## config.mk

```make
export PLATFORM = asap7
export DESIGN_NAME = riscv_reg_file
export DESIGN_NICKNAME = d
export VERILOG_FILES = /design/src/rtl/riscv_32i_defs_pkg.sv /design/src/rtl/reg_file_read_port.sv /design/src/rtl/riscv_reg_file.sv
export SDC_FILE = /design/constraint.sdc
export NUM_CORES = 2
export LEC_CHECK = 0
export ABC_AREA = 1
export BUFFER_PORTS_ARGS = -buffer_cell BUFx3_ASAP7_75t_R
export CORE_ASPECT_RATIO = 1.5
export CORE_UTILIZATION = 35
export CORNER = TC
export DETAILED_ROUTE_END_ITERATION = 12
export GPL_TIMING_DRIVEN = 0
export PLACE_DENSITY = 0.57
export SYNTH_ARGS = -nofsm -noshare
export SYNTH_HDL_FRONTEND = slang
export SYNTH_HIERARCHICAL = 1
export SYNTH_MINIMUM_KEEP_SIZE = 0
export SYNTH_SLANG_ARGS = --single-unit
```

## constraint.sdc

```tcl
# times in ps, capacitances in fF
create_clock -name clk -period 270 [get_ports clk]
set_input_delay 40.5 -clock clk [delete_from_list [all_inputs] [get_ports clk]]
set_output_delay 40.5 -clock clk [all_outputs]
set_load 10 [all_outputs]
```

## src/rtl/riscv_32i_defs_pkg.sv

```systemverilog
// Shared RV32I definitions: word/index types, architectural register names and sizes.
// Used by riscv_reg_file and its read-port sub-module.
package riscv_32i_defs_pkg;

   localparam int XLEN     = 32;
   localparam int NUM_REGS = 32;

   typedef logic [XLEN-1:0] word_t;
   typedef logic [4:0]      reg_addr_t;

   typedef enum logic [4:0] {
      X0 = 5'd0, X1,  X2,  X3,  X4,  X5,  X6,  X7,
      X8,        X9,  X10, X11, X12, X13, X14, X15,
      X16,       X17, X18, X19, X20, X21, X22, X23,
      X24,       X25, X26, X27, X28, X29, X30, X31
   } reg_name_t;

endpackage

```

## src/rtl/reg_file_read_port.sv

```systemverilog
// One combinational read port of the integer register file: index mux, x0 forced to zero.
// With REG_FILE_WRITE_BYPASS_EN defined, an in-flight write to the same index is forwarded.
module reg_file_read_port
   import riscv_32i_defs_pkg::*;
#(
   parameter int DATA_WIDTH = XLEN,
   parameter int NUM_REGS   = riscv_32i_defs_pkg::NUM_REGS,
   parameter int ADDR_WIDTH = $clog2(NUM_REGS)
) (
   input  logic [ADDR_WIDTH-1:0] rd_reg,
   input  logic [DATA_WIDTH-1:0] regs [NUM_REGS],
`ifdef REG_FILE_WRITE_BYPASS_EN
   input  logic                  wr_en,
   input  logic [ADDR_WIDTH-1:0] wr_reg,
   input  logic [DATA_WIDTH-1:0] wr_data,
`endif
   output logic [DATA_WIDTH-1:0] rd_data
);

   always_comb begin
      rd_data = regs[rd_reg];
`ifdef REG_FILE_WRITE_BYPASS_EN
      if (wr_en && (wr_reg != '0) && (wr_reg == rd_reg)) begin
         rd_data = wr_data;
      end
`endif
      // x0 check last so it overrides both storage and forwarding
      if (rd_reg == ADDR_WIDTH'(X0)) begin
         rd_data = '0;
      end
   end

endmodule

```

## src/rtl/riscv_reg_file.sv

```systemverilog
// RV32I register file: 31 stored registers (x0 hardwired to zero), two async read ports,
// one synchronous write port. Optional write-to-read forwarding: REG_FILE_WRITE_BYPASS_EN.
module riscv_reg_file
   import riscv_32i_defs_pkg::*;
#(
   parameter int DATA_WIDTH = XLEN,
   parameter int NUM_REGS   = riscv_32i_defs_pkg::NUM_REGS,
   parameter int ADDR_WIDTH = $clog2(NUM_REGS)
) (
   input  logic                  clk,
   input  logic                  rst_n,
   input  logic                  wr_en,
   input  logic [ADDR_WIDTH-1:0] wr_reg,
   input  logic [DATA_WIDTH-1:0] wr_data,
   input  logic [ADDR_WIDTH-1:0] rd_reg_1,
   input  logic [ADDR_WIDTH-1:0] rd_reg_2,
   output logic [DATA_WIDTH-1:0] rd_data_1,
   output logic [DATA_WIDTH-1:0] rd_data_2
);

   // No storage for x0; index 0 of the read view is a constant zero
   logic [DATA_WIDTH-1:0] regs_reg [1:NUM_REGS-1];
   logic [DATA_WIDTH-1:0] rd_view  [NUM_REGS];

   always_ff @(posedge clk or negedge rst_n) begin
      if (!rst_n) begin
         for (int i = 1; i < NUM_REGS; i++) begin
            regs_reg[i] <= '0;
         end
      end else if (wr_en && (wr_reg != '0)) begin
         regs_reg[wr_reg] <= wr_data;
      end
   end

   generate
      for (genvar gi = 0; gi < NUM_REGS; gi++) begin : g_view
         if (gi == 0) begin : g_zero
            assign rd_view[gi] = '0;
         end else begin : g_reg
            assign rd_view[gi] = regs_reg[gi];
         end
      end
   endgenerate

   reg_file_read_port #(
      .DATA_WIDTH (DATA_WIDTH),
      .NUM_REGS   (NUM_REGS),
      .ADDR_WIDTH (ADDR_WIDTH)
   ) u_rd_port_1 (
      .rd_reg  (rd_reg_1),
      .regs    (rd_view),
`ifdef REG_FILE_WRITE_BYPASS_EN
      .wr_en   (wr_en),
      .wr_reg  (wr_reg),
      .wr_data (wr_data),
`endif
      .rd_data (rd_data_1)
   );

   reg_file_read_port #(
      .DATA_WIDTH (DATA_WIDTH),
      .NUM_REGS   (NUM_REGS),
      .ADDR_WIDTH (ADDR_WIDTH)
   ) u_rd_port_2 (
      .rd_reg  (rd_reg_2),
      .regs    (rd_view),
`ifdef REG_FILE_WRITE_BYPASS_EN
      .wr_en   (wr_en),
      .wr_reg  (wr_reg),
      .wr_data (wr_data),
`endif
      .rd_data (rd_data_2)
   );

endmodule

```

==> impl_results.md <==
- Sequential-to-total area share from yosys stat: 0.3146
- Layout cell share with drive strength beyond 1: 0.1467
- CTS buffer count: 55
- Cell variety after synth: 28
- Number of placement rows: 264
- Cell count after synthesis: 9,381
- Post-synth top area share: 0.3146
- DRT Pass-1 Iters: 5
- Largest net degree at the start of global routing: 114
- Max-Cap Viols: 0
- WL M4: 6040 um
- Multi-input gate area: 681.3 um2
- Final Hold Vio Count: 0
- Post-route design area: 1351 um2
- CP endpoint kind: output port
- Average cell area after synthesis: 0.1274 um2
- Max reg flops: 992
- Post-DRT Antenna Nets: 0
- Final Net Count: 10,840
- Wl on M2: 15,370 um
- M3 WL: 27,340 um
- Diodes inserted: 0
- Average wire per standard cell: 4.843 um
- FF+latch area: 376.0 um2
- Vias in the first global route: 82,360
- WS Path Type: input port to output port
- H-tree depth: 2
- Worst Skew: 0 ps
- Hold crit path type: input port to async pin
- WP data arrival: 405 ps
- Hpwl dp: 43,800 um
- Startpoint types: input port
- Filler Cells Inserted: 16,710
- Initial Util: 0.3516
- Ranking of synthesized cells by area: DFFASRHQNx1 31%, OAI21x1 20%, NAND2x1 12%
- Synth async-reset ratio: 1.000
- Final Max Tran Viols: 0
- Top post-synthesis cells by count: 2,096 x OAI21x1, 1,676 x NAND2x1, 1,379 x INVx1
- CTS max path bufs: 3
- Sink Count: 992
- Crit path max fanout: 10
- IO Count: 114
- Pleak: 917.4 nW
- CTS tree: done
- Final setup fails: 270
- Worst VDD drop: 9.094 mV
- Crit path launch: rd_reg_2[0]
- Vias: 100,000
- Fmax achieved: 2.244 GHz
- Reg2reg start: rd_view[853]
- Req. time, crit path: 230 ps
- Total Routing Usage GR: 0.1756
- Non-Filler Instances: 11,500
- Status: finished with violations
- DP Worst Slack: -188.8 ps
- Yosys reg bits: 992
- Ys Warns: 34
- Period utilization: 1.651
- Fin crit period: 445.7 ps
- Placer Congestion: 0.7388
- Die X: 49.71 um
- Failing checks: negative setup slack
- CTS Root Cell: BUFx16f
- Most common cell in the netlist: OAI21x1
- Leading area contributor after synthesis: DFFASRHQNx1
- Via density per instance: 8.702
- First-pass GRT wire length: 71,070 um
- Mapped Area: 1195 um2
- Remaining DRCs: 0
- Area of the core: 3399 um2
- Slew HR: 0.0003767
- Total congestion overflow: 0
- Final Worst Setup Slack: -175.7 ps
- WL final: 55,670 um
- Placed cell areas: 1292 um2
- RSZ-0062 raised after global routing: yes
- Worst Tran Pin Value: 319.9 ps
- Die Y: 73.57 um
- Pwr dens: 11,620 nW/um2
- I/O Buffers: 65
- Clk slew on worst S/H paths: 17 ps
- Prevailing post-synth register cell: DFFASRHQNx1
- Drt initial violations: 1,433
- Post-placement cell count: 11,170
- Clock latency on the worst-skew pair: 109 ps
- P&R area growth vs syn: 13.06%
- Die area: 3657 um2
-- report_power, final --
part / switching, mW / total, mW / internal [mW] / leakage [nW]
combinational: 4.83 / 6.84 / 2.01 / 710
sequential: 0.281 / 4.81 / 4.53 / 161
clock: 1.76 / 4.05 / 2.30 / 46.2
total: 6.87 / 15.7 / 8.83 / 917
-- stage by stage --
| step | power [mW] | TNS (ps) | hold WS, ps | util |
|---|---|---|---|---|
| final | 15.71 | -14117 | 10.50 | 0.3976 |
| after CTS | 15.52 | -15994 | 0.4722 | 0.3957 |
| after global placement | 11.28 | -1117930 | 66.72 | 0.3788 |
| after detailed placement | 11.32 | -70581 | 40.78 | 0.3801 |
| after floorplan | 9.975 | -626.5 | 19.34 | - |
| after global routing | 16.01 | -13394 | 3.271 | 0.3976 |
-- worst max-delay path: stages --
cell and delay (ps):
BUFx12f 14, BUFx12f 27, BUFx6f 31, BUFx6f 43
OAI21x1 19, AOI211x1 43, NAND2x1 50, NAND2x1 28
AOI21x1 27, BUFx6f 31
-- cell type report --
class | count | share of cell area
well taps | 661 | 0.01426
clock inverters | 20 | 0.001489
multi-input cells | 6107 | 0.5042
clock buffers | 81 | 0.02037
inverters | 1398 | 0.04786
tie cells | 1056 | 0.03418
plain buffers | 881 | 0.07331
flip-flops and latches | 992 | 0.2783
repair buffers | 300 | 0.02608
-- repair_timing --
| item | in CTS | in global routing |
|---|---|---|
| setup buffers | 63 | 36 |
| pin swaps | 267 | 139 |
| cloned | 6 | 5 |
| endpoints found under the hold margin | 311 | 220 |
| gates resized for setup | 334 | 36 |
| hold buffers | 115 | 3 |
| endpoints found under the setup margin | 182 | 487 |
-- layer usage --
layer | global-route usage | part of all wire
M6 | 0 | 0.00056
M4 | 0.05611 | 0.11
M7 | 0 | 0
M3 | 0.3656 | 0.49
M5 | 0.1316 | 0.12
M2 | 0.3097 | 0.28
-- cells by family (layout without fill, tap and decap cells) --
group,count (synthesis),in the layout,synth area share
buffers and inverters,2280,2680,0.1181
other,2,1056,0.00007320
and+or+nand+nor,2575,2575,0.2199
AOI/OAI and AO/OA,3532,3532,0.3473
DFF,992,992,0.3146
-- placed cells by master (no fill, tap or decap), types with 12 or more instances in the layout --
| master | count |
|---|---|
| DFFASRHQNx1 | 992 |
| NOR3x1 | 226 |
| BUFx16f | 15 |
| TIEHIx1 | 992 |
| INVx1 | 1180 |
| NAND2x1 | 1619 |
| BUFx2 | 429 |
| BUFx3 | 320 |
| TIELOx1 | 64 |
| BUFx12f | 87 |
| INVx3 | 24 |
| NAND3x1 | 265 |
| BUFx5 | 20 |
| INVx4 | 12 |
| OAI21x1 | 2096 |
| AOI211x1 | 96 |
| AO21x1 | 86 |
| INVx2 | 199 |
| AOI21x1 | 1254 |
| BUFx24 | 62 |
| NAND2x2 | 71 |
| NOR2x1 | 363 |
| BUFx6f | 220 |
| BUFx4 | 50 |
| BUFx4f | 41 |
-- worst paths after layout --
| kind | end | slack [ps] | cells after the start |
|---|---|---|---|
| min in group clk | rd_view[768] | 21 | 5 |
| worst min register to register | rd_view[223] | 67 | 3 |
| max in group asynchronous | rd_view[724] | -42 | 10 |
| worst max register to register | rd_view[853] | 108 | 5 |
| worst max-delay path | rd_data_2[3] | -176 | 10 |
| worst min-delay path | rd_view[25] | 10 | 4 |
Power figures use the tool's default switching activity.
